===== src/rtl/gb_timer_pkg.sv =====
// Shared constants, state encoding and helpers for the gb_timer peripheral.
package gb_timer_pkg;

    localparam logic [1:0] DIV_OFS  = 2'd0;
    localparam logic [1:0] TIMA_OFS = 2'd1;
    localparam logic [1:0] TMA_OFS  = 2'd2;
    localparam logic [1:0] TAC_OFS  = 2'd3;

    localparam logic [7:0] TAC_RD_MASK = 8'hF8;

    typedef enum logic [1:0] {
        IDLE     = 2'd0,
        OVF_WAIT = 2'd1,
        RELOAD   = 2'd2
    } state_e;

    // Maps the TAC clock-select field onto the system counter bit that drives TIMA.
    function automatic logic [3:0] tap_sel(input logic [1:0] clk_sel);
        logic [3:0] tap;
        case (clk_sel)
            2'b00:   tap = 4'd9;
            2'b01:   tap = 4'd3;
            2'b10:   tap = 4'd5;
            2'b11:   tap = 4'd7;
            default: tap = 4'd9;
        endcase
        return tap;
    endfunction

endpackage


===== src/rtl/gb_timer_if.sv =====
// Register bus between the CPU core (master) and the timer (slave), plus the IRQ line.
interface gb_timer_if;

    logic       cen_i;
    logic       sel_i;
    logic [1:0] addr_i;
    logic       wr_i;
    logic [7:0] wdata_i;
    logic [7:0] rdata_o;
    logic       irq_o;

    modport master (
        output cen_i,
        output sel_i,
        output addr_i,
        output wr_i,
        output wdata_i,
        input  rdata_o,
        input  irq_o
    );

    modport slave (
        input  cen_i,
        input  sel_i,
        input  addr_i,
        input  wr_i,
        input  wdata_i,
        output rdata_o,
        output irq_o
    );

endinterface


===== src/rtl/gb_timer_divider.sv =====
// Free-running system counter with DIV clear, TAC tap mux and falling-edge detector.
module gb_timer_divider
    import gb_timer_pkg::*;
#(
    parameter int CNT_W = 16
) (
    input  logic       i_clk,
    input  logic       i_rst,
    input  logic       i_cen,
    input  logic       i_div_clr,
    input  logic [2:0] i_tac,
    output logic [7:0] o_div,
    output logic       o_inc_pulse
);

    logic [CNT_W-1:0] r_sys_cnt;
    logic             r_prev_tsig;
    logic [3:0]       w_tap;
    logic             w_tsig;

    assign w_tap  = tap_sel(i_tac[1:0]);
    assign w_tsig = i_tac[2] & r_sys_cnt[w_tap];

    // Counter and previous tap level; a DIV clear or TAC change that drops the tap
    // level is seen as a falling edge, matching the original silicon glitch.
    always_ff @(posedge i_clk or posedge i_rst) begin
        if (i_rst) begin
            r_sys_cnt   <= '0;
            r_prev_tsig <= 1'b0;
        end else if (i_cen) begin
            r_sys_cnt   <= i_div_clr ? '0 : r_sys_cnt + CNT_W'(1);
            r_prev_tsig <= w_tsig;
        end else begin
            r_sys_cnt   <= r_sys_cnt;
            r_prev_tsig <= r_prev_tsig;
        end
    end

    assign o_inc_pulse = i_cen & r_prev_tsig & ~w_tsig;
    assign o_div       = r_sys_cnt[CNT_W-1 -: 8];

endmodule


===== src/rtl/gb_timer.sv =====
// DIV/TIMA/TMA/TAC timer peripheral: register file, overflow/reload FSM and bus decode.
module gb_timer
    import gb_timer_pkg::*;
#(
    parameter int OVF_DELAY = 4,
    parameter int CNT_W     = 16
) (
    input  logic       clk_i,
    input  logic       rst_i,
    gb_timer_if.slave  bus
);

    localparam int DLY_W = (OVF_DELAY > 1) ? $clog2(OVF_DELAY) : 1;
    localparam logic [DLY_W-1:0] DLY_INIT = DLY_W'(OVF_DELAY - 1);

    logic [7:0]       r_tima;
    logic [7:0]       r_tma;
    logic [2:0]       r_tac;
    state_e           r_state;
    logic [DLY_W-1:0] r_dly;
    logic             r_irq;

    logic             w_wr_en;
    logic             w_wr_div;
    logic             w_wr_tima;
    logic             w_wr_tma;
    logic             w_wr_tac;
    logic             w_inc;
    logic [7:0]       w_div;
    logic [7:0]       w_rdata;
    logic [7:0]       w_tima_nxt;
    logic [7:0]       w_tma_nxt;
    state_e           w_state_nxt;
    logic [DLY_W-1:0] w_dly_nxt;
    logic             w_irq_nxt;

    assign w_wr_en   = bus.cen_i & bus.sel_i & bus.wr_i;
    assign w_wr_div  = w_wr_en & (bus.addr_i == DIV_OFS);
    assign w_wr_tima = w_wr_en & (bus.addr_i == TIMA_OFS);
    assign w_wr_tma  = w_wr_en & (bus.addr_i == TMA_OFS);
    assign w_wr_tac  = w_wr_en & (bus.addr_i == TAC_OFS);

    gb_timer_divider #(
        .CNT_W (CNT_W)
    ) u_divider (
        .i_clk       (clk_i),
        .i_rst       (rst_i),
        .i_cen       (bus.cen_i),
        .i_div_clr   (w_wr_div),
        .i_tac       (r_tac),
        .o_div       (w_div),
        .o_inc_pulse (w_inc)
    );

    // Next-state logic; in RELOAD the reload takes priority over any increment.
    always_comb begin
        w_state_nxt = r_state;
        w_dly_nxt   = r_dly;
        w_tima_nxt  = r_tima;
        w_tma_nxt   = w_wr_tma ? bus.wdata_i : r_tma;
        w_irq_nxt   = 1'b0;
        case (r_state)
            IDLE: begin
                if (w_wr_tima) begin
                    w_tima_nxt = bus.wdata_i;
                end else if (w_inc) begin
                    if (r_tima == 8'hFF) begin
                        w_tima_nxt  = 8'h00;
                        w_state_nxt = OVF_WAIT;
                        w_dly_nxt   = DLY_INIT;
                    end else begin
                        w_tima_nxt = r_tima + 8'd1;
                    end
                end else begin
                    w_tima_nxt = r_tima;
                end
            end
            OVF_WAIT: begin
                if (w_wr_tima) begin
                    w_tima_nxt  = bus.wdata_i;
                    w_state_nxt = IDLE;
                end else if (w_inc && (r_tima == 8'hFF)) begin
                    w_tima_nxt = 8'h00;
                    w_dly_nxt  = DLY_INIT;
                end else begin
                    w_tima_nxt = w_inc ? (r_tima + 8'd1) : r_tima;
                    w_dly_nxt  = r_dly - DLY_W'(1);
                    if (r_dly <= DLY_W'(1)) begin
                        w_state_nxt = RELOAD;
                    end else begin
                        w_state_nxt = OVF_WAIT;
                    end
                end
            end
            RELOAD: begin
                w_tima_nxt  = w_tma_nxt;
                w_irq_nxt   = 1'b1;
                w_state_nxt = IDLE;
            end
            default: begin
                w_state_nxt = IDLE;
            end
        endcase
    end

    // Register file and FSM state; everything holds while cen_i is low.
    always_ff @(posedge clk_i or posedge rst_i) begin
        if (rst_i) begin
            r_tima  <= 8'h00;
            r_tma   <= 8'h00;
            r_tac   <= 3'b000;
            r_state <= IDLE;
            r_dly   <= '0;
            r_irq   <= 1'b0;
        end else if (bus.cen_i) begin
            r_tima  <= w_tima_nxt;
            r_tma   <= w_tma_nxt;
            r_tac   <= w_wr_tac ? bus.wdata_i[2:0] : r_tac;
            r_state <= w_state_nxt;
            r_dly   <= w_dly_nxt;
            r_irq   <= w_irq_nxt;
        end else begin
            r_tima  <= r_tima;
            r_tma   <= r_tma;
            r_tac   <= r_tac;
            r_state <= r_state;
            r_dly   <= r_dly;
            r_irq   <= r_irq;
        end
    end

    // Side-effect-free read mux; an unselected bus reads as open (all ones).
    always_comb begin
        w_rdata = 8'hFF;
        if (bus.sel_i) begin
            case (bus.addr_i)
                DIV_OFS:  w_rdata = w_div;
                TIMA_OFS: w_rdata = r_tima;
                TMA_OFS:  w_rdata = r_tma;
                TAC_OFS:  w_rdata = TAC_RD_MASK | {5'b00000, r_tac};
                default:  w_rdata = 8'hFF;
            endcase
        end else begin
            w_rdata = 8'hFF;
        end
    end

    assign bus.rdata_o = w_rdata;
    assign bus.irq_o   = r_irq;

endmodule


===== src/flat_wrapper.sv =====
// flat-port wrapper written by rule: the top's interface ports become plain ports
module gb_timer_flat import gb_timer_pkg::*;
#(
    parameter int OVF_DELAY = 4,
    parameter int CNT_W     = 16
)
  (clk_i, rst_i, bus_cen_i, bus_sel_i, bus_addr_i, bus_wr_i, bus_wdata_i, bus_rdata_o, bus_irq_o);
  gb_timer_if bus_i ();
  input  logic clk_i;
  input  logic rst_i;
  input wire logic [$bits(bus_i.cen_i)-1:0] bus_cen_i;
  input wire logic [$bits(bus_i.sel_i)-1:0] bus_sel_i;
  input wire logic [$bits(bus_i.addr_i)-1:0] bus_addr_i;
  input wire logic [$bits(bus_i.wr_i)-1:0] bus_wr_i;
  input wire logic [$bits(bus_i.wdata_i)-1:0] bus_wdata_i;
  output wire logic [$bits(bus_i.rdata_o)-1:0] bus_rdata_o;
  output wire logic [$bits(bus_i.irq_o)-1:0] bus_irq_o;
  assign bus_i.cen_i = bus_cen_i;
  assign bus_i.sel_i = bus_sel_i;
  assign bus_i.addr_i = bus_addr_i;
  assign bus_i.wr_i = bus_wr_i;
  assign bus_i.wdata_i = bus_wdata_i;
  assign bus_rdata_o = bus_i.rdata_o;
  assign bus_irq_o = bus_i.irq_o;
  gb_timer #(.OVF_DELAY(OVF_DELAY), .CNT_W(CNT_W)) u_core (.clk_i(clk_i), .rst_i(rst_i), .bus(bus_i));
endmodule

===== config.mk =====
export PLATFORM = ihp-sg13g2
export DESIGN_NAME = gb_timer_flat
export DESIGN_NICKNAME = d
export VERILOG_FILES = /design/src/rtl/gb_timer_pkg.sv /design/src/rtl/gb_timer_if.sv /design/src/rtl/gb_timer_divider.sv /design/src/rtl/gb_timer.sv /design/src/flat_wrapper.sv
export SDC_FILE = /design/constraint.sdc
export NUM_CORES = 1
export LEC_CHECK = 0
export BUFFER_PORTS_ARGS = -buffer_cell sg13g2_buf_2
export CORE_MARGIN = 20
export CORE_UTILIZATION = 50
export DETAILED_ROUTE_END_ITERATION = 6
export PLACE_DENSITY = 0.7
export SLEW_MARGIN = 40
export SYNTH_ARGS = -nofsm -noshare
export SYNTH_HDL_FRONTEND = slang
export SYNTH_SLANG_ARGS = --single-unit

===== constraint.sdc =====
create_clock -name clk_i -period 1.4 [get_ports clk_i]
set_input_delay 0.21 -clock clk_i [delete_from_list [all_inputs] [get_ports clk_i]]
set_output_delay 0.21 -clock clk_i [all_outputs]
set_load 0.05 [all_outputs]

==> impl_metrics.py, run 1 <==
metrics = {
    "timing": {
        "finalHoldViolCount": 0,
        "max_freq_mhz": 791,
        "worst_pin_slew_ps": 325,
        "post-route-period-util_pct": 90.3,
        "period_needed_ps": 1260,
        "holdWs_ps": 182,
        "drv_fanout": 0,
        "clock_skew_ps": 5.93,
        "rsz0062_at_grt": "false",
        "slew_headroom_pct": 87.0,
        "setup_violations": 0,
        "layout_setup_ws_ps": 136,
        "fin_setup_tns_ps": 0,
        "drv_slew": 0,
    },
    "layout": {
        "final_core_util_pct": 57.6,
        "final_cells": 317,
        "fin_nets": 327,
        "diodes": 0,
        "fill_cells": 458,
        "design_area_um2": 4870,
        "syn_to_final_growth_pct": 11.3,
        "drive_gt1_share_pct": 14.8,
    },
    "synthesis": {
        "synth_nets": 276,
        "netlist_instances": 261,
        "synth_most_common_cell": "dfrbpq_1",
        "ys.flop_type": "dfrbpq_1",
        "synth_area_um2": 4370,
        "yosys_warnings": 1,
        "synthTopCellsByArea": "dfrbpq_1 (46%), mux2_1 (7.5%), o21ai_1 (6.4%)",
        "synth_seq_cells": 41,
        "synth.distinct_cells": 37,
        "avgSynthCellArea_um2": 16.8,
        "ys_seq_area_share_pct": 45.9,
        "synth_top_area_share_pct": 45.9,
        "synth_commonest_cells": "dfrbpq_1 (41), nor2_1 (35), o21ai_1 (31), mux2_1 (18), nand2_1 (15)",
        "yosysTopAreaCell": "dfrbpq_1",
    },
    "placement": {
        "numPortBuffers": 23,
        "dp_hpwl_mm": 6.25,
        "place.gp.congestion": 0.490,
        "dp.cells": 301,
        "place_area_um2": 4700,
        "post-place-ws_ps": 114,
    },
    "power_and_ir_drop": {
        "ir_drop_uv": 3220,
        "total_power_mw": 3.16,
        "power_density_nw_per_um2": 648,
        "p_leak_nw": 246,
    },
    "global_routing": {
        "grt_pass1_vias": 2112,
        "antenna_found_initial": 0,
        "grt_util_all_layers_pct": 6.59,
        "overflow": 0,
        "grt_max_degree": 9,
        "grt_pass1_wl_mm": 12.9,
    },
    "detailed_routing": {
        "first_iter_violations": 67,
        "dr.pass1.iters": 4,
        "drt-total-wl_mm": 7.96,
        "wl_metal4_um": 136,
        "vias_per_cell": 6.22,
        "detail_route.wl_per_cell_um": 25.1,
        "ant_nets": 0,
        "drc": 0,
        "wl_metal2_mm": 4.31,
        "wl_metal3_mm": 3.52,
        "vias": 1973,
    },
    "worst_setup_path": {
        "crit_family": "simple AND/OR/NAND/NOR gates",
        "crit_buf_inv": 1,
        "start_kind": "flop",
        "worstPathMaxFanout": 6,
        "critPathLaunch": "u_core.r_tima[1]",
        "cp.required_ps": 1480,
        "slowest_delay_ps": 240,
        "cp_slowest_cell": "dfrbpq_1",
        "crit_chain": "and4_2 -> and3_2 -> nand4_1 -> buf_1 -> and4_1 -> a221oi_1",
        "worstSetupPathType": "flop to flop",
        "end_kind": "flop",
        "cp.arrival_ps": 1340,
        "r2r_start": "u_core.r_tima[1]",
    },
    "worst_hold_path": {
        "hold_path.class": "primary input to flop",
        "hp-start": "bus_wdata_i[5]",
    },
    "die": {
        "fp.dieW_um": 134,
        "chipHeight_um": 134,
        "tap-cell-count": 0,
        "fp.coreArea_um2": 8450,
        "ioPinCount": 24,
        "start_util_pct": 51.8,
        "die_area_um2": 17800,
        "rows": 24,
    },
    "run_status": {
        "outcome": "finished clean",
    },
    "clocking": {
        "cts.path.max_buffers": 2,
        "clk_pin_slew_ps": 50,
        "htreeDepth": 3,
        "cts_resized": 0,
        "cts_made_buffers": 9,
        "clock_latency_ps": 230,
        "tritoncts": "built",
        "cts_setup_buffers": 0,
        "hold_buffers": 0,
        "cts_root_buf": "buf_4",
        "clock_sinks": 41,
    },
    "flow_run": {
        "maxCapViolations": 0,
    },
}
[sequential cells by signal, summed over array words and instances, names as in the netlist]
| name | cells |
|---|---|
| u_core.u_divider.r_prev_tsig | 1 |
| u_core.bus.irq_o | 1 |
| u_core.r_state | 2 |
| u_core.r_tma | 8 |
| u_core.r_tima | 8 |
| u_core.u_divider.r_sys_cnt | 16 |
| u_core.r_dly | 2 |
| u_core.r_tac | 3 |
[worst register-to-register path, stage by stage (launching register included)]
cell and delay [ps]:
dfrbpq_1 240, and4_2 230, and3_2 180, nand4_1 120, buf_1 140, and4_1 110, a221oi_1 90
[cell type report]
cell class              instances  area, µm²  area share (%)
clock inverters                 7       38.1           0.782
inverters                      12       65.3            1.34
clock buffers                   9        131            2.68
flip-flops and latches         41       2010            41.2
multi-input cells             198       2180            44.8
repair buffers                 50        445            9.13
[cell families after synthesis]
family                    count (synthesis)  synth area share (%)
muxes                                    22                  10.5
and+or+nand+nor                         106                  21.7
buffers and inverters                    22                  4.19
AOI/OAI and AO/OA                        55                  12.7
xor gates and xnor gates                 15                  4.98
DFF                                      41                  45.9
[report_power, final]
group | switching (mW) | internal (mW) | total [mW]
Clock | 0.279 | 0.251 | 0.530
Sequential | 0.159 | 1.91 | 2.07
Combinational | 0.274 | 0.287 | 0.561
Total | 0.712 | 2.44 | 3.16
[per-layer routing]
metal   part of all wire (%)  track usage, %  vias to the layer above
Metal5                     0               0                        -
Metal4                   1.7               0                        0
Metal3                    44            10.3                       32
Metal2                    54            16.9                      872
Metal1                     -               -                     1069
[worst paths after layout]
check	endpoint	slack, ps	cells past startpoint
worst max-delay path	u_core.r_dly[1]	140	6
worst min-delay path	u_core.r_tma[5]	180	2
worst max register to register	u_core.r_dly[1]	140	6
worst min register to register	u_core.u_divider.r_prev_tsig	330	2
max in group asynchronous	u_core.u_divider.r_sys_cnt[8]	750	4
min in group asynchronous	u_core.r_dly[0]	270	2
[placed cells by master (no fill, tap or decap)]
cell	n
dfrbpq_1	41
nor2_1	35
o21ai_1	31
buf_2	27
buf_1	21
inv_1	19
mux2_1	18
nand2_1	15
xor2_1	10
a21oi_1	10
nand3_1	9
buf_4	9
nand4_1	8
nor3_1	8
nand2b_1	8
a221oi_1	7
xnor2_1	5
nor2b_1	4
a22oi_1	4
and2_1	3
and3_1	3
a21o_1	3
mux4_1	3
nor4_1	2
buf_8	2
nor3_2	1
and4_2	1
and3_2	1
or2_1	1
nor2b_2	1
nand3b_1	1
and4_1	1
nor4_2	1
nand2_2	1
or2_2	1
mux2_2	1
nor2_2	1
Power figures use the tool's default switching activity.
==> inputs of run 2 (changes only) <==
BUFFER_PORTS_ARGS = -buffer_cell sg13g2_buf_4   (was -buffer_cell sg13g2_buf_2)
CTS_BUF_LIST = sg13g2_buf_16   (was default)
CTS_CLUSTER_SIZE = 8   (was default)
==> run 2 against run 1 <==
Worst hold slack better by 61 ps. Routed wire length increased by 3.7%. Die area stayed put. Final cell count is the same. Non-clock buffer count unchanged. Sequential cell count unchanged. Sequential share of layout area decreased by 3.1 points. Design area grew 8.0%. Fmax decreased by 2.9%. Worst setup slack got worse by 38 ps. Highest routed layer unchanged.
==> impl_metrics.py, run 2 (same netlist as run 1, synthesis figures left out) <==
metrics = {
    "clocking": {
        "cts.path.max_buffers": 2,
        "cts_root_buf": "buf_16",
        "clock_latency_ps": 160,
        "tritoncts": "built",
        "hold_buffers": 0,
        "cts_made_buffers": 9,
        "clock_sinks": 41,
        "clk_pin_slew_ps": 20,
        "cts_setup_buffers": 0,
        "htreeDepth": 3,
        "cts_resized": 0,
    },
    "worst_setup_path": {
        "cp_slowest_cell": "nand4_1",
        "crit_end": "u_core.r_dly[1]",
        "timing.rr.end": "u_core.r_dly[1]",
        "worstSetupPathType": "flop to flop",
        "r2r_start": "u_core.r_tima[1]",
        "crit_chain": "and4_2 -> and3_2 -> nand4_1 -> and4_1 -> a221oi_1",
        "end_kind": "flop",
        "critPathLaunch": "u_core.r_tima[1]",
        "ff2ff_path_depth": 5,
        "cp.required_ps": 1420,
        "slowest_delay_ps": 260,
        "crit_family": "simple AND/OR/NAND/NOR gates",
        "crit_buf_inv": 0,
        "start_kind": "flop",
        "crit_cells": 5,
        "reg2reg_slack_ps": 100,
        "cp.arrival_ps": 1320,
        "worstPathMaxFanout": 6,
    },
    "timing": {
        "drv_slew": 0,
        "rsz0062_at_grt": "false",
        "slew_headroom_pct": 85.7,
        "finalHoldViolCount": 0,
        "worst_pin_slew_ps": 358,
        "period_needed_ps": 1300,
        "clock_skew_ps": 3.53,
        "max_freq_mhz": 768,
        "post-route-period-util_pct": 93.0,
        "setup_violations": 0,
        "fin_setup_tns_ps": 0,
        "drv_fanout": 0,
    },
    "detailed_routing": {
        "dr.pass1.iters": 4,
        "drc": 0,
        "ant_nets": 0,
        "vias": 2056,
        "vias_per_cell": 6.49,
        "drt-total-wl_mm": 8.26,
        "detail_route.wl_per_cell_um": 26.1,
        "first_iter_violations": 91,
    },
    "die": {
        "chipHeight_um": 134,
        "fp.coreArea_um2": 8450,
        "rows": 24,
        "fp.dieW_um": 134,
        "start_util_pct": 51.8,
        "ioPinCount": 24,
        "die_area_um2": 17800,
        "tap-cell-count": 0,
    },
    "global_routing": {
        "overflow": 0,
        "grt_pass1_wl_mm": 13.4,
        "grt_pass1_vias": 2110,
        "grt_util_all_layers_pct": 6.85,
        "antenna_found_initial": 0,
        "grt_max_degree": 9,
    },
    "power_and_ir_drop": {
        "clockPowerShare_pct": 33.4,
        "p_leak_nw": 234,
        "p_sw_mw": 0.837,
        "pwr-share-seq_pct": 52.1,
        "power_density_nw_per_um2": 761,
        "internal_power_mw": 3.17,
        "swShare_pct": 20.9,
        "pwr-share-comb_pct": 14.5,
        "ir_drop_uv": 4100,
    },
    "worst_hold_path": {
        "min_path_cells": 2,
        "hold_path.class": "primary input to flop",
    },
    "layout": {
        "final_common_cell": "dfrbpq_1",
        "drive_gt1_share_pct": 14.2,
        "largestRegisters": "u_core.u_divider.r_sys_cnt (16), u_core.r_tima (8), u_core.r_tma (8)",
        "fin_nets": 327,
        "final_cell_mix": "dfrbpq_1 (41), nor2_1 (35), o21ai_1 (31), buf_4 (24), buf_1 (23)",
        "syn_to_final_growth_pct": 20.2,
        "largest_register": "u_core.u_divider.r_sys_cnt",
        "final_cells": 317,
        "diodes": 0,
        "largest_register_ffs": 16,
    },
    "placement": {
        "place.gp.congestion": 0.477,
        "dp_hpwl_mm": 6.35,
        "dp.cells": 301,
        "numPortBuffers": 23,
    },
    "flow_run": {
        "maxCapViolations": 0,
    },
    "run_status": {
        "outcome": "finished clean",
    },
}
-- run 2: changes by cell type in the layout (fill, tap and decap cells not counted) --
cell    before  now
buf_4        9   24
buf_1       21   23
buf_16       0    9
buf_2       27    2
buf_8        2    1
-- run 2: power by group through the flow --
stage               Sequential (mW)  Clock (mW)  Combinational (mW)
global route                   2.11        1.39               0.638
floorplan                      2.04           0               0.445
detailed placement             2.10           0               0.578
global placement               2.09           0               0.557
finish                         2.09        1.34               0.580
CTS                            2.09        1.35               0.580
-- run 2: layout make-up --
class / instances / area, µm²
inverter: 12 / 65.3
clock inverter: 7 / 38.1
clock buffer: 9 / 408
timing repair buffer: 50 / 557
multi-input combinational: 198 / 2180
fill: 441 / 3190
sequential: 41 / 2010
-- run 2: worst min path at each step --
stage | startpoint | end | slack (ps)
5_1_grt | bus_wdata_i[3] | u_core.r_tma[3] | 230
2_1_floorplan | u_core.r_tima[6] | u_core.r_tima[6] | 280
4_1_cts | bus_wdata_i[4] | u_core.r_tma[4] | 230
6_report | bus_wdata_i[3] | u_core.r_tma[3] | 240
3_3_place_gp | u_core.r_tima[3] | u_core.r_tima[3] | 310
3_5_place_dp | u_core.r_tima[4] | u_core.r_tima[4] | 320
-- run 2: per-stage QoR --
step	setup WS (ps)	hold slack [ps]	util (%)	total power, mW	area (µm²)
6_report	98.0	243	62.3	4.00	5260
2_1_floorplan	252	281	-	2.49	4370
3_3_place_gp	114	311	57.0	2.65	4810
3_5_place_dp	42.2	319	57.0	2.67	4810
5_1_grt	41.0	234	62.3	4.15	5260
4_1_cts	111	233	62.3	4.02	5260
-- run 2: per-layer routing --
layer | vias to the layer above | GRT usage (%) | wire length (µm)
Metal2 | 955 | 18.5 | 4570
Metal3 | 27 | 10.0 | 3600
Metal1 | 1074 | - | -
Metal5 | - | 0 | 0
Metal4 | 0 | 0 | 88
